The PDK used here is IHP SG13G2 with a modified .lib file: the timing, capacitance and power values were changed, while the .lef, .gds and wire RC files are unchanged. All results below are for the modified .lib, and differ from what the original PDK gives.

===== src/rtl/usb_rx_stream.sv =====
// USB full-speed receive path: pad synchronisers, NRZI/bit-unstuff decoder, framing FSM, byte FIFO.
// Optional CRC16 residual check at EOP is compiled in with USB_RX_CRC16_EN.

// Generic byte FIFO with show-ahead head and zeroed read data while empty.
// Latency: write visible at rd_dat one clock after push; count updates on the same edge.
// Backpressure: wr_rdy low when full unless a pop frees the slot in the same cycle.
module usb_rx_fifo #(
  parameter int DEPTH = 8,
  parameter int W     = 8
) (
  input  logic                   clk,
  input  logic                   rst,
  input  logic                   wr_vld,
  input  logic [W-1:0]           wr_dat,
  output logic                   wr_rdy,
  output logic                   rd_vld,
  input  logic                   rd_rdy,
  output logic [W-1:0]           rd_dat,
  output logic                   full,
  output logic [$clog2(DEPTH):0] count
);
  localparam int PTR_W = $clog2(DEPTH);
  localparam int CNT_W = PTR_W + 1;

  logic [W-1:0]     mem [DEPTH];
  logic [PTR_W-1:0] wr_ptr;
  logic [PTR_W-1:0] rd_ptr;
  logic             push;
  logic             pop;

  assign rd_vld = (count != '0);
  assign full   = (count == CNT_W'(DEPTH));
  assign pop    = rd_vld & rd_rdy;
  assign wr_rdy = ~full | pop;
  assign push   = wr_vld & wr_rdy;
  assign rd_dat = rd_vld ? mem[rd_ptr] : '0;

  always_ff @(posedge clk) begin
    if (push) mem[wr_ptr] <= wr_dat;
  end

  always_ff @(posedge clk or posedge rst) begin
    if (rst) begin
      wr_ptr <= '0;
      rd_ptr <= '0;
      count  <= '0;
    end else begin
      if (push) wr_ptr <= wr_ptr + PTR_W'(1);
      if (pop)  rd_ptr <= rd_ptr + PTR_W'(1);
      case ({push, pop})
        2'b10:   count <= count + CNT_W'(1);
        2'b01:   count <= count - CNT_W'(1);
        default: count <= count;
      endcase
    end
  end
endmodule

// USB full-speed packet receiver: recovers bits, checks SYNC, unstuffs, assembles bytes into FIFO.
// Latency: last data bit sample to byte at r_data is 2 clocks when the FIFO was empty.
// Backpressure: none toward the line; a byte arriving at a full FIFO is dropped and flags r_error.
module usb_rx_stream #(
  parameter int CLKS_PER_BIT = 8,
  parameter int FIFO_DEPTH   = 8,
  parameter int CNT_W        = $clog2(FIFO_DEPTH) + 1
) (
  input  logic             clk,
  input  logic             rst,
  input  logic             d_plus,
  input  logic             d_minus,
  input  logic             r_enable,
  output logic [7:0]       r_data,
  output logic             empty,
  output logic             full,
  output logic [CNT_W-1:0] count,
  output logic             rcving,
  output logic             pkt_done,
  output logic             r_error
);
  localparam int TMR_W = $clog2(CLKS_PER_BIT);
  localparam logic [TMR_W-1:0] TMR_MAX = TMR_W'(CLKS_PER_BIT - 1);
  localparam logic [TMR_W-1:0] TMR_MID = TMR_W'(CLKS_PER_BIT / 2);

  typedef enum logic [2:0] {IDLE, SYNC, DATA, EOP_WAIT, ERR_WAIT} state_t;

  state_t           state_q, state_d;
  logic             dp_s1, dp_s2, dp_q, dm_s1, dm_s2;
  logic [TMR_W-1:0] bit_tmr;
  logic             prev_lvl;
  logic [6:0]       shift_q;
  logic [7:0]       shift_nxt;
  logic [2:0]       bit_cnt;
  logic [2:0]       ones_cnt;
  logic             se0_seen;
  logic             wr_vld, wr_rdy, rd_vld;
  logic [7:0]       wr_dat;
  logic             wr_drop;
  logic             crc_ok;

  logic dp_edge, dp_fall, samp, se0, line_j, nrzi_bit;
  logic start, take_bit, stuff_drop, sync_ok, byte_end, err_set, done_set;

  // J idles with D+ high, so D+ resets high and D- low
  always_ff @(posedge clk or posedge rst) begin
    if (rst) begin
      dp_s1 <= 1'b1;
      dp_s2 <= 1'b1;
      dp_q  <= 1'b1;
      dm_s1 <= 1'b0;
      dm_s2 <= 1'b0;
    end else begin
      dp_s1 <= d_plus;
      dp_s2 <= dp_s1;
      dp_q  <= dp_s2;
      dm_s1 <= d_minus;
      dm_s2 <= dm_s1;
    end
  end

  assign dp_edge   = dp_s2 ^ dp_q;
  assign dp_fall   = dp_q & ~dp_s2;
  assign samp      = (bit_tmr == TMR_MID);
  assign se0       = ~dp_s2 & ~dm_s2;
  assign line_j    = dp_s2 & ~dm_s2;
  assign nrzi_bit  = (dp_s2 == prev_lvl);
  assign shift_nxt = {nrzi_bit, shift_q};

  // Every D+ transition re-centres the sample point on the current bit
  always_ff @(posedge clk or posedge rst) begin
    if (rst)                     bit_tmr <= '0;
    else if (dp_edge)            bit_tmr <= '0;
    else if (bit_tmr == TMR_MAX) bit_tmr <= '0;
    else                         bit_tmr <= bit_tmr + TMR_W'(1);
  end

  always_ff @(posedge clk or posedge rst) begin
    if (rst) state_q <= IDLE;
    else     state_q <= state_d;
  end

  always_comb begin
    state_d    = state_q;
    start      = 1'b0;
    take_bit   = 1'b0;
    stuff_drop = 1'b0;
    sync_ok    = 1'b0;
    byte_end   = 1'b0;
    err_set    = 1'b0;
    done_set   = 1'b0;
    case (state_q)
      IDLE: begin
        if (dp_fall) begin
          start   = 1'b1;
          state_d = SYNC;
        end
      end
      SYNC: begin
        if (samp) begin
          take_bit = 1'b1;
          if (bit_cnt == 3'd7) begin
            if (shift_nxt == 8'h80) begin
              sync_ok = 1'b1;
              state_d = DATA;
            end else begin
              err_set = 1'b1;
              state_d = ERR_WAIT;
            end
          end
        end
      end
      DATA: begin
        if (samp) begin
          if (se0) begin
            if (bit_cnt == 3'd0) begin
              state_d = EOP_WAIT;
            end else begin
              err_set = 1'b1;
              state_d = ERR_WAIT;
            end
          end else if (ones_cnt == 3'd6) begin
            // Seventh bit after six ones must be a stuffed zero
            if (nrzi_bit) begin
              err_set = 1'b1;
              state_d = ERR_WAIT;
            end else begin
              stuff_drop = 1'b1;
            end
          end else begin
            take_bit = 1'b1;
            byte_end = (bit_cnt == 3'd7);
          end
        end
      end
      EOP_WAIT: begin
        if (samp && line_j) begin
          state_d = IDLE;
          if (!crc_ok) err_set  = 1'b1;
          else         done_set = ~r_error;
        end
      end
      ERR_WAIT: begin
        if (samp && line_j && se0_seen) state_d = IDLE;
      end
      default: state_d = IDLE;
    endcase
  end

  always_ff @(posedge clk or posedge rst) begin
    if (rst) begin
      prev_lvl <= 1'b1;
      shift_q  <= '0;
      bit_cnt  <= '0;
      ones_cnt <= '0;
      se0_seen <= 1'b0;
      wr_vld   <= 1'b0;
      wr_dat   <= '0;
      r_error  <= 1'b0;
      pkt_done <= 1'b0;
    end else begin
      pkt_done <= done_set;
      wr_vld   <= byte_end;
      if (byte_end) wr_dat <= shift_nxt;
      if (start) begin
        prev_lvl <= 1'b1;
        bit_cnt  <= '0;
        ones_cnt <= '0;
        se0_seen <= 1'b0;
        r_error  <= 1'b0;
      end else begin
        if (samp && (state_q == SYNC || state_q == DATA)) prev_lvl <= dp_s2;
        if (take_bit) begin
          shift_q <= shift_nxt[7:1];
          bit_cnt <= bit_cnt + 3'd1;
        end
        // The final SYNC bit is a one and opens the first stuffing run
        if (sync_ok)         ones_cnt <= 3'd1;
        else if (stuff_drop) ones_cnt <= '0;
        else if (take_bit)   ones_cnt <= nrzi_bit ? ones_cnt + 3'd1 : 3'd0;
        if (samp && se0 && (state_q == DATA || state_q == ERR_WAIT)) se0_seen <= 1'b1;
        if (err_set || wr_drop) r_error <= 1'b1;
      end
    end
  end

`ifdef USB_RX_CRC16_EN
  logic [15:0] crc_q;
  logic [15:0] crc_nxt;

  // Reflected 0x8005; running over the received CRC bytes leaves residual 0xB001
  assign crc_nxt = {1'b0, crc_q[15:1]} ^ ((crc_q[0] ^ nrzi_bit) ? 16'hA001 : 16'h0000);
  assign crc_ok  = (crc_q == 16'hB001);

  always_ff @(posedge clk or posedge rst) begin
    if (rst)                              crc_q <= 16'hFFFF;
    else if (start)                       crc_q <= 16'hFFFF;
    else if (take_bit && state_q == DATA) crc_q <= crc_nxt;
  end
`else
  assign crc_ok = 1'b1;
`endif

  assign wr_drop = wr_vld & ~wr_rdy;
  assign empty   = ~rd_vld;
  assign rcving  = (state_q != IDLE);

  usb_rx_fifo #(
    .DEPTH (FIFO_DEPTH),
    .W     (8)
  ) u_fifo (
    .clk    (clk),
    .rst    (rst),
    .wr_vld (wr_vld),
    .wr_dat (wr_dat),
    .wr_rdy (wr_rdy),
    .rd_vld (rd_vld),
    .rd_rdy (r_enable),
    .rd_dat (r_data),
    .full   (full),
    .count  (count)
  );
endmodule


===== config.mk =====
export PLATFORM = ihp-sg13g2
export DESIGN_NAME = usb_rx_stream
export DESIGN_NICKNAME = d
export VERILOG_FILES = /design/src/rtl/usb_rx_stream.sv
export SDC_FILE = /design/constraint.sdc
export NUM_CORES = 1
export LEC_CHECK = 0
export BUFFER_PORTS_ARGS = -buffer_cell sg13g2_buf_2
export CORE_UTILIZATION = 60
export CTS_BUF_LIST = sg13g2_buf_2
export DETAILED_ROUTE_END_ITERATION = 8
export GPL_TIMING_DRIVEN = 0
export LIB_FILES = /design/modified/sg13g2_stdcell_typ_1p20V_25C.lib
export PLACE_DENSITY = 0.8
export SETUP_SLACK_MARGIN = 0.02
export SLEW_MARGIN = 5
export SYNTH_ARGS = -nofsm -noshare
export SYNTH_HDL_FRONTEND = slang
export SYNTH_SLANG_ARGS = --single-unit

===== constraint.sdc =====
create_clock -name clk -period 2.43 [get_ports clk]
set_clock_uncertainty 0.1 [all_clocks]
set_input_delay 0.243 -clock clk [delete_from_list [all_inputs] [get_ports clk]]
set_output_delay 0.243 -clock clk [all_outputs]
set_load 0.02 [all_outputs]

===== ihp-sg13g2_excerpts/config.mk =====
# Some lines of ihp-sg13g2/config.mk
# The design's config.mk overrides what is set with ?=.
export DONT_USE_CELLS += \
sg13g2_lgcp_1 \
sg13g2_sighold \
sg13g2_slgcp_1 \
sg13g2_dfrbp_2
export IO_PLACER_V ?= Metal2
export IO_PLACER_H ?= Metal3
export CORE_MARGIN ?= 17.5
export PLACE_DENSITY ?= 0.65
export MIN_ROUTING_LAYER    ?= Metal2
export MAX_ROUTING_LAYER    ?= Metal5

===== ihp-sg13g2_excerpts/tech.lef =====
# Some lines of ihp-sg13g2/lef/sg13g2_tech.lef
LAYER Metal1
  TYPE ROUTING ;
  DIRECTION HORIZONTAL ;
  PITCH 0.42 ;
  WIDTH 0.16 ;
END Metal1
LAYER Metal2
  TYPE ROUTING ;
  DIRECTION VERTICAL ;
  PITCH 0.48 ;
  WIDTH 0.20 ;
END Metal2
LAYER Metal3
  TYPE ROUTING ;
  DIRECTION HORIZONTAL ;
  PITCH 0.42 ;
  WIDTH 0.20 ;
END Metal3
LAYER Metal4
  TYPE ROUTING ;
  DIRECTION VERTICAL ;
  PITCH 0.48 ;
  WIDTH 0.20 ;
END Metal4
LAYER Metal5
  TYPE ROUTING ;
  DIRECTION HORIZONTAL ;
  PITCH 0.42 ;
  WIDTH 0.20 ;
END Metal5
# Some lines of ihp-sg13g2/lef/sg13g2_stdcell.lef
SITE CoreSite
  CLASS CORE ;
  SIZE 0.48 BY 3.78 ;
END CoreSite

===== ihp-sg13g2_excerpts/setRC.tcl =====
# Some lines of ihp-sg13g2/setRC.tcl
# Resistance in kohm and capacitance in pF, per um of wire. Final timing uses extracted values instead.
set_layer_rc -layer Metal2 -resistance 2.53519E-03 -capacitance 1.69121E-04
set_layer_rc -layer Metal3 -resistance 1.54329E-03 -capacitance 1.82832E-04
set_layer_rc -layer Metal4 -resistance 6.31424E-04 -capacitance 1.66454E-04
set_layer_rc -layer Metal5 -resistance 6.84051E-04 -capacitance 8.57431E-05
set_wire_rc -signal -resistance 2.07259E-03 -capacitance 1.73072E-04
set_wire_rc -clock -resistance 2.48603E-03 -capacitance 1.44812E-04

===== ihp-sg13g2_excerpts/modified/cells.lib =====
/* modified .lib (not the original values) */
/* An excerpt, not the whole library; the values are the modified ones that the flow read. It holds,
   for a selection of cell families, the type with the most instances after synthesis of run 1. It
   also covers part of the worst setup path after layout of run 1. Some of that path's arcs have
   their delay table, with only the index points near the path's slews and loads. Of an arc's
   conditions, only those that set its delay on the path are kept. Further tables are examples, with
   their first few index points only. Everything else is left out. */
/* /design/modified/sg13g2_stdcell_typ_1p20V_25C.lib (modified) */
library (sg13g2_stdcell_typ_1p20V_25C) {
  delay_model : table_lookup;
  capacitive_load_unit (1,pf);
  leakage_power_unit : "1pW";
  time_unit : "1ns";
  voltage_unit : "1V";
  nom_voltage : 1.2;
  power_lut_template (POWER_7x7ds1) {
    variable_1 : input_transition_time;
    variable_2 : total_output_net_capacitance;
  }
  lu_table_template (TIMING_DELAY_7x7ds1) {
    variable_1 : input_net_transition;
    variable_2 : total_output_net_capacitance;
  }
  power_lut_template (passive_POWER_7x1ds1) {
    variable_1 : input_transition_time;
  }
  cell (sg13g2_a21oi_1) {
    area : 9.072;
    cell_leakage_power : 125.925;
    pin (Y) {
      direction : "output";
      function : "!((A1*A2)+B1)";
      max_capacitance : 0.3;
      timing () {
        related_pin : "A1";
        timing_sense : negative_unate;
        timing_type : combinational;
        cell_fall (TIMING_DELAY_7x7ds1) {
          index_1 ("0.0186, 0.0966");
          index_2 ("0.001, 0.0234, 0.039");
          values ( \
            "0.0240872, 0.081909, 0.120965", \
            "0.0418659, 0.107535, 0.146944" \
          );
        }
      }
      internal_power () {
        related_pin : "B1";
        rise_power (POWER_7x7ds1) {
          index_1 ("0.0186, 0.0966, 0.174");
          index_2 ("0.001, 0.0234");
          values ( \
            "0.00348355, 0.00417859", \
            "0.00339122, 0.00379202", \
            "0.00363043, 0.00367311" \
          );
        }
      }
    }
    pin (A1) {
      direction : "input";
      capacitance : 0.00247141;
      rise_capacitance : 0.00244845;
      fall_capacitance : 0.00249437;
    }
    pin (A2) {
      direction : "input";
      capacitance : 0.00250058;
      rise_capacitance : 0.00253857;
      fall_capacitance : 0.00246259;
    }
    pin (B1) {
      direction : "input";
      capacitance : 0.0023602;
      rise_capacitance : 0.00241802;
      fall_capacitance : 0.00230239;
    }
  }
  cell (sg13g2_and2_1) {
    area : 9.072;
    cell_leakage_power : 127.977;
    pin (X) {
      direction : "output";
      function : "(A*B)";
      max_capacitance : 0.3;
      timing () {
        related_pin : "A";
        timing_sense : positive_unate;
        timing_type : combinational;
        cell_rise (TIMING_DELAY_7x7ds1) {
          index_1 ("0.0186, 0.0966, 0.174");
          index_2 ("0.001, 0.0234");
          values ( \
            "0.0742532, 0.151292", \
            "0.110306, 0.188434", \
            "0.133964, 0.213018" \
          );
        }
      }
    }
    pin (A) {
      direction : "input";
      capacitance : 0.00165266;
      rise_capacitance : 0.00165384;
      fall_capacitance : 0.00165148;
    }
    pin (B) {
      direction : "input";
      capacitance : 0.00164848;
      rise_capacitance : 0.00168317;
      fall_capacitance : 0.00161378;
    }
  }
  cell (sg13g2_buf_1) {
    area : 7.2576;
    cell_leakage_power : 110.317;
    pin (X) {
      direction : "output";
      function : "A";
      max_capacitance : 0.3;
      timing () {
        related_pin : "A";
        timing_sense : positive_unate;
        timing_type : combinational;
        cell_rise (TIMING_DELAY_7x7ds1) {
          index_1 ("0.0186, 0.0966");
          index_2 ("0.039, 0.0648, 0.108, 0.18");
          values ( \
            "0.147769, 0.214662, 0.326401, 0.512633", \
            "0.179374, 0.246162, 0.358072, 0.544214" \
          );
        }
      }
    }
    pin (A) {
      direction : "input";
      capacitance : 0.00174281;
      rise_capacitance : 0.0017654;
      fall_capacitance : 0.00172022;
    }
  }
  cell (sg13g2_dfrbpq_1) {
    area : 48.9888;
    cell_leakage_power : 597.304;
    pin (Q) {
      direction : "output";
      function : "IQ";
      max_capacitance : 0.3;
      timing () {
        related_pin : "CLK";
        timing_sense : non_unate;
        timing_type : rising_edge;
        cell_rise (TIMING_DELAY_7x7ds1) {
          index_1 ("0.0186, 0.0966");
          index_2 ("0.001, 0.0234, 0.039");
          values ( \
            "0.115671, 0.163951, 0.196005", \
            "0.143473, 0.192179, 0.224319" \
          );
        }
      }
    }
    pin (CLK) {
      direction : "input";
      capacitance : 0.00188338;
      rise_capacitance : 0.00201916;
      fall_capacitance : 0.00172498;
      internal_power () {
        rise_power (passive_POWER_7x1ds1) {
          index_1 ("0.0186, 0.0966");
          values ( \
            "0.0109363, 0.0105539" \
          );
        }
      }
    }
    pin (D) {
      direction : "input";
      capacitance : 0.000965342;
      rise_capacitance : 0.00095848;
      fall_capacitance : 0.00097221;
    }
    pin (RESET_B) {
      direction : "input";
      capacitance : 0.00345893;
      rise_capacitance : 0.00346568;
      fall_capacitance : 0.0034533;
    }
    ff (IQ,IQN) {
      clear : "RESET_B'";
      clocked_on : "CLK";
      next_state : "D";
    }
  }
  cell (sg13g2_inv_1) {
    area : 5.4432;
    cell_leakage_power : 53.5527;
    pin (Y) {
      direction : "output";
      function : "!(A)";
      max_capacitance : 0.3;
      timing () {
        related_pin : "A";
        timing_sense : negative_unate;
        timing_type : combinational;
        cell_rise (TIMING_DELAY_7x7ds1) {
          index_1 ("0.0186, 0.0966");
          index_2 ("0.001, 0.0234, 0.039");
          values ( \
            "0.0135727, 0.056032, 0.0845704", \
            "0.02629, 0.0840701, 0.113746" \
          );
        }
      }
    }
    pin (A) {
      direction : "input";
      capacitance : 0.00266673;
      rise_capacitance : 0.00271486;
      fall_capacitance : 0.00261861;
    }
  }
  cell (sg13g2_mux2_1) {
    area : 18.144;
    cell_leakage_power : 194.608;
    pin (X) {
      direction : "output";
      function : "(!S*A0)+(S*A1)";
      max_capacitance : 0.3;
      internal_power () {
        related_pin : "S";
        rise_power (POWER_7x7ds1) {
          index_1 ("0.0186, 0.0966");
          index_2 ("0.001, 0.0234, 0.039");
          values ( \
            "0.0170643, 0.0177799, 0.0178316", \
            "0.0168926, 0.0175719, 0.0176816" \
          );
        }
      }
    }
    pin (A0) {
      direction : "input";
      capacitance : 0.00280836;
      rise_capacitance : 0.00285124;
      fall_capacitance : 0.00276546;
    }
    pin (A1) {
      direction : "input";
      capacitance : 0.00291346;
      rise_capacitance : 0.00295617;
      fall_capacitance : 0.00287074;
    }
    pin (S) {
      direction : "input";
      capacitance : 0.00510081;
      rise_capacitance : 0.00514756;
      fall_capacitance : 0.00505407;
    }
  }
  cell (sg13g2_mux4_1) {
    area : 38.1024;
    pin (X) {
      direction : "output";
      function : "(A0*(!S0*!S1))+(A1*(S0*!S1))+(A2*(!S0*S1))+(A3*(S0*S1))";
      max_capacitance : 0.3;
      timing () {
        related_pin : "S0";
        timing_sense : negative_unate;
        timing_type : combinational;
        when : "(A2 * !A3 * S1)";
        cell_fall (TIMING_DELAY_7x7ds1) {
          index_1 ("0.174, 0.3294, 0.6408");
          index_2 ("0.001, 0.0234, 0.039");
          values ( \
            "0.233716, 0.30636, 0.342266", \
            "0.267163, 0.339635, 0.375395", \
            "0.317132, 0.389845, 0.425487" \
          );
        }
      }
    }
    pin (A0) {
      direction : "input";
      capacitance : 0.00281022;
      rise_capacitance : 0.00285414;
      fall_capacitance : 0.00276631;
    }
    pin (A1) {
      direction : "input";
      capacitance : 0.00278734;
      rise_capacitance : 0.00282856;
      fall_capacitance : 0.00274613;
    }
    pin (A2) {
      direction : "input";
      capacitance : 0.00280886;
      rise_capacitance : 0.00285103;
      fall_capacitance : 0.00276669;
    }
    pin (A3) {
      direction : "input";
      capacitance : 0.00287124;
      rise_capacitance : 0.00291222;
      fall_capacitance : 0.00283024;
    }
    pin (S0) {
      direction : "input";
      capacitance : 0.00833127;
      rise_capacitance : 0.00992897;
      fall_capacitance : 0.00673357;
    }
    pin (S1) {
      direction : "input";
      capacitance : 0.00506823;
      rise_capacitance : 0.00512403;
      fall_capacitance : 0.00501243;
    }
  }
  cell (sg13g2_nand2_1) {
    area : 7.2576;
    cell_leakage_power : 64.184;
    pin (Y) {
      direction : "output";
      function : "!(A*B)";
      max_capacitance : 0.3;
      timing () {
        related_pin : "B";
        timing_sense : negative_unate;
        timing_type : combinational;
        cell_rise (TIMING_DELAY_7x7ds1) {
          index_1 ("0.0186, 0.0966");
          index_2 ("0.001, 0.0234");
          values ( \
            "0.0217129, 0.0739943", \
            "0.042834, 0.109448" \
          );
        }
      }
    }
    pin (A) {
      direction : "input";
      capacitance : 0.00207787;
      rise_capacitance : 0.0021079;
      fall_capacitance : 0.00204784;
    }
    pin (B) {
      direction : "input";
      capacitance : 0.00214425;
      rise_capacitance : 0.00222914;
      fall_capacitance : 0.00205934;
    }
  }
  cell (sg13g2_nor4_1) {
    area : 10.8864;
    cell_leakage_power : 74.8213;
    pin (Y) {
      direction : "output";
      function : "!(A+B+C+D)";
      max_capacitance : 0.3;
      timing () {
        related_pin : "A";
        timing_sense : negative_unate;
        timing_type : combinational;
        cell_rise (TIMING_DELAY_7x7ds1) {
          index_1 ("0.0186, 0.0966");
          index_2 ("0.001, 0.0234, 0.039");
          values ( \
            "0.0729981, 0.241039, 0.356561", \
            "0.0889314, 0.257464, 0.373278" \
          );
        }
      }
    }
    pin (A) {
      direction : "input";
      capacitance : 0.00224006;
      rise_capacitance : 0.0022143;
      fall_capacitance : 0.00226582;
    }
    pin (B) {
      direction : "input";
      capacitance : 0.00225225;
      rise_capacitance : 0.0022454;
      fall_capacitance : 0.00225909;
    }
    pin (C) {
      direction : "input";
      capacitance : 0.00222925;
      rise_capacitance : 0.00223963;
      fall_capacitance : 0.00221886;
    }
    pin (D) {
      direction : "input";
      capacitance : 0.00212444;
      rise_capacitance : 0.00219334;
      fall_capacitance : 0.00205555;
    }
  }
  cell (sg13g2_o21ai_1) {
    area : 9.072;
    cell_leakage_power : 129.173;
    pin (Y) {
      direction : "output";
      function : "!((A1+A2)*B1)";
      max_capacitance : 0.3;
      timing () {
        related_pin : "A1";
        timing_sense : negative_unate;
        timing_type : combinational;
        cell_rise (TIMING_DELAY_7x7ds1) {
          index_1 ("0.0186, 0.0966, 0.174");
          index_2 ("0.001, 0.0234");
          values ( \
            "0.0487943, 0.163248", \
            "0.0696043, 0.186903", \
            "0.0831353, 0.207148" \
          );
        }
      }
    }
    pin (A1) {
      direction : "input";
      capacitance : 0.00229265;
      rise_capacitance : 0.00235564;
      fall_capacitance : 0.00222967;
    }
    pin (A2) {
      direction : "input";
      capacitance : 0.00227161;
      rise_capacitance : 0.00239873;
      fall_capacitance : 0.00214449;
    }
    pin (B1) {
      direction : "input";
      capacitance : 0.00218255;
      rise_capacitance : 0.00224374;
      fall_capacitance : 0.00212136;
    }
  }
  cell (sg13g2_or2_1) {
    area : 9.072;
    cell_leakage_power : 98.8097;
    pin (X) {
      direction : "output";
      function : "(A+B)";
      max_capacitance : 0.3;
      timing () {
        related_pin : "A";
        timing_sense : positive_unate;
        timing_type : combinational;
        cell_rise (TIMING_DELAY_7x7ds1) {
          index_1 ("0.0186, 0.0966");
          index_2 ("0.001, 0.0234");
          values ( \
            "0.0620034, 0.134575", \
            "0.102883, 0.176031" \
          );
        }
      }
    }
    pin (A) {
      direction : "input";
      capacitance : 0.00167875;
      rise_capacitance : 0.00167232;
      fall_capacitance : 0.00168517;
    }
    pin (B) {
      direction : "input";
      capacitance : 0.00156204;
      rise_capacitance : 0.00159729;
      fall_capacitance : 0.00152678;
    }
  }
  cell (sg13g2_tiehi) {
    area : 7.2576;
    cell_leakage_power : 42.9689;
    pin (L_HI) {
      direction : "output";
      function : "1";
    }
  }
  cell (sg13g2_xnor2_1) {
    area : 14.5152;
    cell_leakage_power : 225.93;
    pin (Y) {
      direction : "output";
      function : "!(A^B)";
      max_capacitance : 0.3;
      timing () {
        related_pin : "A";
        timing_sense : non_unate;
        timing_type : combinational;
        cell_rise (TIMING_DELAY_7x7ds1) {
          index_1 ("0.0186, 0.0966, 0.174");
          index_2 ("0.001, 0.0234, 0.039");
          values ( \
            "0.0576599, 0.1976, 0.292928", \
            "0.0868541, 0.231698, 0.327412", \
            "0.10499, 0.261149, 0.35769" \
          );
        }
      }
    }
    pin (A) {
      direction : "input";
      capacitance : 0.00382282;
      rise_capacitance : 0.00384539;
      fall_capacitance : 0.00380025;
    }
    pin (B) {
      direction : "input";
      capacitance : 0.00346005;
      rise_capacitance : 0.00347453;
      fall_capacitance : 0.00344557;
    }
  }
}

Results with the modified .lib:
# Cells and area after synthesis of run 1, for the excerpt's cell types
# lib_cell n total_area_um2
set synth_cells_by_type {}
lappend synth_cells_by_type {dfrbpq_1 111 5437.8}
lappend synth_cells_by_type {mux2_1 84 1524.1}
lappend synth_cells_by_type {nand2_1 27 196.0}
lappend synth_cells_by_type {buf_1 26 188.7}
lappend synth_cells_by_type {a21oi_1 23 208.7}
lappend synth_cells_by_type {mux4_1 16 609.6}
lappend synth_cells_by_type {nor4_1 15 163.3}
lappend synth_cells_by_type {inv_1 14 76.2}
lappend synth_cells_by_type {xnor2_1 10 145.2}
lappend synth_cells_by_type {o21ai_1 10 90.7}
lappend synth_cells_by_type {and2_1 5 45.4}
lappend synth_cells_by_type {or2_1 5 45.4}
lappend synth_cells_by_type {tiehi 1 7.3}
lappend synth_cells_by_type {{other types (20)} 99 1075.9}
lappend synth_cells_by_type {{all cells} 446 9814.0}

# Slew, load and delay along the final worst setup path of run 1
# Extracted parasitics: loads include the wires, and delays are computed at the effective capacitance, not at the whole load.
dict set report layout_path_start {
  kind {register to output}
  launch_clock_arrival_ns 0.2852
}
# lib_cell arc edge_in_out input_wire_delay_ns in_slew_ns fanout load_cap_pF arc_delay_ns out_arrival_ns
set layout_arcs {}
lappend layout_arcs {dfrbpq_1 {CLK -> Q} {rise -> rise} 0.0000 0.0615 1 0.0029 0.1350 0.4202}
lappend layout_arcs {buf_2 {A -> X} {rise -> rise} 0.0000 0.0177 2 0.0242 0.0845 0.5047}
lappend layout_arcs {buf_1 {A -> X} {rise -> rise} 0.0004 0.0547 8 0.0841 0.2788 0.7839}
lappend layout_arcs {buf_2 {A -> X} {rise -> rise} 0.0002 0.3207 3 0.0344 0.1918 0.9760}
lappend layout_arcs {buf_1 {A -> X} {rise -> rise} 0.0007 0.0798 8 0.1028 0.3368 1.3135}
lappend layout_arcs {mux4_1 {S0 -> X} {rise -> fall} 0.0008 0.3908 1 0.0060 0.2931 1.6073}
lappend layout_arcs {nand2_1 {B -> Y} {fall -> rise} 0.0001 0.0480 1 0.0083 0.0484 1.6558}
lappend layout_arcs {a21oi_1 {A1 -> Y} {rise -> fall} 0.0001 0.0461 1 0.0050 0.0413 1.6972}
lappend layout_arcs {buf_2 {A -> X} {fall -> fall} 0.0000 0.0327 1 0.0220 0.0891 1.7863}
dict set report layout_capture {
  arrival_ns 1.7865
  t_required_ns 2.0870
  setup_slack_ns 0.3005
}

Results with the modified .lib:
==> results.py, run 1 <==
metrics = {
    "grt": {
        "grt_util_all_layers_pct": 8.437,
        "antenna_found_initial": 0,
        "grt_pass1_vias": 3740,
        "grt_overflow": 0,
        "grt_start_max_net_pins": 17,
        "grt_pass1_wl_um": 25160,
    },
    "timing": {
        "setup_viol": 0,
        "worstMarginPinSlew_ps": 390.9,
        "finalCritPeriodShare_pct": 87.63,
        "layout_min_cycle_time_ps": 2130,
        "maxSlewViolCount": 0,
        "finalSetupTns_ps": 0,
        "fanout_violations": 1,
        "rsz0062_at_grt": "false",
        "relSlewSlack_pct": 84.41,
        "hold_slack_ps": 46.02,
        "max_freq_mhz": 469.6,
        "final_hold_viol_count": 0,
    },
    "final_layout": {
        "synthToLayoutAreaGrowth_pct": 10.87,
        "postLayoutCoreUtil_pct": 68.58,
        "diodes": 0,
        "nNetsFinal": 587,
        "layoutNonFillerInstCount": 581,
        "drive_above_1_share_pct": 10.15,
    },
    "route": {
        "vias": 3603,
        "via_per_inst": 6.201,
        "wl_per_cell_um": 26.60,
        "drtIter0Drc": 260,
        "drt_first_pass_iters": 5,
        "drcViolationCount": 0,
        "ant_nets": 0,
        "wirelength_um": 15450,
    },
    "cts": {
        "clockBufferDepth": 2,
        "cts-hold-fix-buffers": 2,
        "cts-root-buf": "buf_2",
        "cts_setup_buffers": 0,
        "clkTransAtPathRegs_ps": 60,
        "clk_latency_ps": 290,
        "htreeDepth": 4,
        "clock-sinks": 111,
        "cts_resized": 0,
        "cts_tree": "built",
        "numCtsBuffers": 17,
    },
    "synthesis": {
        "synth_seq_area_share_pct": 55.41,
        "yosys.area.top_type": "dfrbpq_1",
        "yosysTopAreaCellShare_pct": 55.41,
        "syn_avg_cell_area_um2": 22.00,
        "yosysWarnings": 1,
        "synthFlopType": "dfrbpq_1",
        "synthTopCellsByArea": "dfrbpq_1 55%, mux2_1 16%, mux4_1 6.2%",
        "ys_ff_latch": 111,
        "synth_cells": 446,
        "syn-cell-area_um2": 9814,
        "synth_cell_types": 33,
    },
    "critical_path": {
        "cp-start-kind": "register",
        "cp.required_ps": 2090,
        "r2r_cells": 5,
        "reg2reg_slack_ps": 1020,
        "r2r-end": "u_fifo.rd_ptr[0]$_DFFE_PP0P_",
        "r2r_start": "u_fifo.rd_ptr[0]$_DFFE_PP0P_",
        "end_kind": "output port",
        "critPathMaxFanout": 8,
        "worstSetupPathType": "reg2out",
        "crit_arrival_ps": 1790,
    },
    "die": {
        "die_y_um": 162.9,
        "pin_count": 22,
        "num_rows": 33,
        "core_um2": 15870,
        "initial_core_util_pct": 61.85,
        "taps": 0,
        "dieArea_um2": 26530,
        "die_w_um": 162.9,
    },
    "run": {
        "cap_violations": 0,
    },
    "pwr": {
        "vdd_ir_drop_max_uv": 4241,
        "p_per_area_nw_per_um2": 408.4,
        "p_leak_nw": 306.4,
    },
    "place": {
        "dp_hpwl_um": 11720,
        "gp_congestion": 0.4703,
        "place_inst": 561,
        "port_buffers": 20,
    },
    "run_status": {
        "run_status": "finished with violations",
        "failed_checks": "max-fanout violations",
    },
    "hold_path": {
        "hp-class": "reg2reg",
        "hold-path-endpoint": "dp_s2$_DFF_PP1_",
        "worstHoldStart": "dp_s1$_DFF_PP1_",
        "worstHoldPathCells": 0,
    },
}
==> cells by family (layout without fill, tap and decap cells) <==
kind of cell / Yosys count / after routing / synth area share [%]
xor+xnor: 13 / 13 / 1.923
buf+inv: 59 / 131 / 5.417
compound gates: 44 / 44 / 4.492
other cells: 1 / 64 / 0.07395
flops: 111 / 111 / 55.41
mux: 100 / 100 / 21.74
simple gates: 118 / 118 / 10.94
==> layout make-up <==
cell class                      count  area (um^2)
Multi-Input combinational cell    275         3837
Fill cell                         725         4986
Clock buffer                       18        163.3
Tie cell                           64        464.5
Sequential cell                   111         5438
Timing Repair Buffer               54        446.3
Inverter                           14        76.20
Buffer                             45        455.4
==> metal layers <==
| layer | GRT usage (%) | part of all wire [%] | wire, um |
|---|---|---|---|
| Metal5 | 0 | 0 | 0 |
| Metal2 | 22.42 | 55 | 8544 |
| Metal4 | 0 | 3.2 | 496 |
| Metal3 | 12.45 | 41 | 6412 |
==> state kept, by name, summed over array words and instances, names as in the netlist <==
signal         flops
shift_q            7
dp_s1              1
u_fifo.wr_ptr      3
u_fifo.count       4
ones_cnt           3
bit_tmr            3
dm_s1              1
u_fifo.mem        64
r_error            1
dm_s2              1
se0_seen           1
prev_lvl           1
dp_s2              1
u_fifo.rd_ptr      3
wr_vld             1
pkt_done           1
state_q            3
wr_dat             8
dp_q               1
bit_cnt            3
==> power by group <==
part           total, mW  switching [mW]  internal [mW]
clock network      0.494           0.290          0.204
registers           2.63          0.0372           2.59
logic               1.33           0.414          0.911
==> how the worst max path moves through the flow <==
stage | startpoint | endpoint | slack, ps
after floorplan | u_fifo.rd_ptr[0]$_DFFE_PP0P_ | r_data[0] | 1250
after global placement | u_fifo.rd_ptr[0]$_DFFE_PP0P_ | r_data[3] | 1050
after detailed placement | u_fifo.rd_ptr[0]$_DFFE_PP0P_ | r_data[6] | 590
after CTS | u_fifo.rd_ptr[0]$_DFFE_PP0P_ | r_data[3] | 260
after global routing | u_fifo.rd_ptr[0]$_DFFE_PP0P_ | r_data[0] | 150
final | u_fifo.rd_ptr[0]$_DFFE_PP0P_ | r_data[6] | 300
==> metrics by stage <==
stage	power (mW)	area (um^2)	worst slack [ps]
after floorplan	3.748	10270	1249
after global placement	3.914	10450	1048
after global routing	4.602	10880	149.9
after detailed placement	3.989	10690	590.8
after CTS	4.458	10880	257.6
final	4.444	10880	300.5
==> cell usage in the layout, fill, tap and decap left out, drive strengths merged, types with 14 or more instances in the layout <==
cell type	count
inv	14
tiehi	64
mux4	16
a21oi	23
nand2b	17
nor4	15
mux2	84
dfrbpq	111
nand2	27
nor2	14
buf	115
==> Yosys cell counts, drive strengths merged (8+ instances only) <==
master and n:
a21oi 23, buf 45, dfrbpq 111, inv 14
mux2 84, mux4 16, nand2 27, nand2b 17
nand3 8, nor2 14, nor3 11, nor4 15
o21ai 10, xnor2 10
==> critical path, cell delays in order (launching register included) <==
cell,delay (ps)
dfrbpq_1,140
buf_2,80
buf_1,280
buf_2,190
buf_1,340
mux4_1,290
nand2_1,50
a21oi_1,40
buf_2,90
Power figures use the tool's default switching activity.
==> inputs of run 2 (changes only) <==
--- a/config.mk
+++ b/config.mk
@@ -16,4 +16,5 @@
 export SLEW_MARGIN = 5
 export SYNTH_ARGS = -nofsm -noshare
 export SYNTH_HDL_FRONTEND = slang
+export SYNTH_HIERARCHICAL = 1
 export SYNTH_SLANG_ARGS = --single-unit
Results with the modified .lib:
==> run 2 against run 1 <==
Effect of this change:
- the run still ends with max-fanout violations unresolved
- register-to-register slack improved by 190 ps
- global-route usage is 0.078 points lower
- final cell count increased by 5.5%
- non-clock buffer count fell by 14
- maximum frequency rose by 18%
- hold slack better by 2.8 ps
- wire length increased by 2.5%
- count of clock-buffer cells in the layout is the same
- first-iteration DRC count is 8.5% lower
- die area rose by 1.7%
- critical path type unchanged
- largest power group unchanged
==> results.py, run 2 <==
metrics = {
    "run_status": {
        "run_status": "finished with violations",
        "failed_checks": "max-fanout violations",
    },
    "final_layout": {
        "final_cell_mix": "111 x dfrbpq_1, 85 x mux2_1, 64 x tiehi",
        "drive_above_1_share_pct": 12.07,
        "nNetsFinal": 619,
        "top_register": "u_fifo/mem",
        "synthToLayoutAreaGrowth_pct": 10.15,
        "layoutNonFillerInstCount": 613,
        "diodes": 0,
        "regArea_um2": 5438,
        "multiInputGateArea_um2": 4035,
        "reg.largest.list": "u_fifo/mem: 64 flops, wr_dat: 8 flops, shift_q: 7 flops",
        "largest_reg_flops": 64,
        "fillCellCount": 704,
        "final_common_cell": "dfrbpq_1",
    },
    "synthesis": {
        "ys_ff_latch": 111,
        "synth_compound_area_share_pct": 6.364,
        "yosysWarnings": 4,
        "syn-cell-area_um2": 10030,
        "synth_seq_area_share_pct": 54.21,
        "synth_comb_area_leader": "multiplexers",
        "synthSimpleGateAreaFrac_pct": 13.51,
        "synth_cell_types": 34,
        "synthFlopType": "dfrbpq_1",
        "synth.most_common_cell": "dfrbpq_1",
        "yosysTopAreaCellShare_pct": 54.21,
        "synthMuxAreaShare_pct": 18.61,
        "synth_xor_area_share_pct": 1.736,
        "syn_avg_cell_area_um2": 20.64,
        "synth_cells": 486,
        "synthTopCellsByArea": "dfrbpq_1 54%, mux2_1 15%, o21ai_1 4.5%",
        "yosys.area.top_type": "dfrbpq_1",
        "synth_commonest_cells": "111 x dfrbpq_1, 85 x mux2_1, 50 x o21ai_1",
    },
    "grt": {
        "grt_overflow": 0,
        "grt_pass1_vias": 3942,
        "grt_pass1_wl_um": 25470,
        "grt_start_max_net_pins": 17,
        "antenna_found_initial": 0,
        "grt_util_all_layers_pct": 8.359,
    },
    "route": {
        "via_per_inst": 6.243,
        "wirelength_um": 15840,
        "wl_per_cell_um": 25.84,
        "drcViolationCount": 0,
        "ant_nets": 0,
        "drtIter0Drc": 238,
        "vias": 3827,
        "drt_first_pass_iters": 4,
    },
    "timing": {
        "layout_min_cycle_time_ps": 1804,
        "rsz0062_at_grt": "false",
        "final_hold_viol_count": 0,
        "setup_viol": 0,
        "finalCritPeriodShare_pct": 74.26,
        "relSlewSlack_pct": 84.79,
        "max_freq_mhz": 554.2,
        "worstMarginPinSlew_ps": 381.5,
        "maxSlewViolCount": 0,
        "fanout_violations": 1,
        "finalSetupTns_ps": 0,
    },
    "die": {
        "taps": 0,
        "die_y_um": 164.3,
        "pin_count": 22,
        "dieArea_um2": 27000,
        "die_w_um": 164.3,
        "core_um2": 16050,
        "num_rows": 33,
        "initial_core_util_pct": 62.52,
    },
    "cts": {
        "clk_latency_ps": 300,
        "cts_tree": "built",
        "clock-sinks": 111,
        "numCtsBuffers": 17,
        "cts-root-buf": "buf_2",
        "clkTransAtPathRegs_ps": 60,
        "clockBufferDepth": 2,
        "htreeDepth": 4,
        "cts_setup_buffers": 0,
    },
    "pwr": {
        "p_leak_nw": 310.9,
        "vdd_ir_drop_max_uv": 2739,
        "p_per_area_nw_per_um2": 311.9,
    },
    "critical_path": {
        "cp-start-kind": "register",
        "crit_arrival_ps": 1460,
        "end_kind": "output port",
        "worstSetupPathType": "reg2out",
        "cp.required_ps": 2090,
        "critPathMaxFanout": 8,
    },
    "hold_path": {
        "hp-class": "reg2reg",
    },
    "place": {
        "gp_congestion": 0.4620,
        "dp_hpwl_um": 11780,
        "port_buffers": 20,
        "place_inst": 592,
    },
    "run": {
        "cap_violations": 0,
    },
}
-- run 2: cell count changes after synthesis, moves of 11 or more --
| cell | previous run | this run |
|---|---|---|
| a21oi_1 | 23 | 9 |
| buf_1 | 26 | 10 |
| nand2_1 | 27 | 16 |
| nand2b_1 | 15 | 39 |
| nor2_1 | 14 | 25 |
| o21ai_1 | 10 | 50 |
-- run 2: final timing paths --
check	slack, ps	startpoint	cells after the start	end
worst max register to register	1210	u_fifo/count[3]$_DFFE_PP0P_	7	u_fifo/mem[3][0]$_DFFE_PP_
worst max-delay path	630	u_fifo/rd_ptr[0]$_DFFE_PP0P_	9	r_data[4]
max in group asynchronous	1470	rst	5	wr_dat[6]$_DFFE_PP0P_
worst min-delay path	50	dp_s1$_DFF_PP1_	0	dp_s2$_DFF_PP1_
worst min register to register	50	dp_s1$_DFF_PP1_	0	dp_s2$_DFF_PP1_
min in group asynchronous	380	rst	3	u_fifo/rd_ptr[2]$_DFFE_PP0P_
-- run 2: kinds of logic after synthesis --
| group | Yosys count |
|---|---|
| simple gates | 146 |
| flops | 111 |
| mux | 94 |
| compound gates | 68 |
| buf+inv | 54 |
| xor+xnor | 12 |
| other cells | 1 |
-- run 2: through the flow --
step | cell area, um^2 | hold WS (ps) | util [%] | setup WS (ps) | power, mW
floorplan | 10490 | 33.83 | - | 1348 | 2.899
global placement | 10670 | 34.84 | 66.50 | 1215 | 2.973
detailed placement | 10840 | 37.76 | 67.54 | 936.1 | 2.994
CTS | 11030 | 17.07 | 68.76 | 601.6 | 3.457
global route | 11050 | 38.07 | 68.86 | 469.6 | 3.563
finish | 11050 | 48.81 | 68.86 | 625.5 | 3.446
-- run 2: routing by layer --
layer	vias up	global-route usage, %	wire [um]
Metal1	1978	-	-
Metal2	1776	22.19	8979
Metal3	73	12.31	6534
Metal4	0	0	326
Metal5	-	0	0
-- run 2: where the power goes --
group	internal, mW	total (mW)	switching (mW)
Sequential	2.53	2.57	0.0408
Clock	0.203	0.486	0.282
Combinational	0.205	0.387	0.182
Total	2.94	3.45	0.505
-- run 2: layout make-up --
class                           count  share of cell area, %
Clock buffer                       18                  1.478
Buffer                             39                  4.204
Multi-Input combinational cell    320                  36.52
Inverter                           15                 0.7882
Tie cell                           64                  4.204
Timing Repair Buffer               46                  3.596
Sequential cell                   111                  49.21
-- run 2: repair_timing --
item / 4_1_cts / 5_1_grt
hold buffers: 2 / 1
gates resized for setup: 0 / 0
setup endpoints to repair: 0 / 0
endpoints found under the hold margin: 2 / 2
-- run 2: worst max-delay path: stages (launching register included) --
cell,delay [ps]
dfrbpq_1,130
buf_1,70
buf_2,80
buf_1,160
buf_2,130
buf_1,170
o21ai_1,110
mux4_1,170
nor2_1,40
buf_2,90
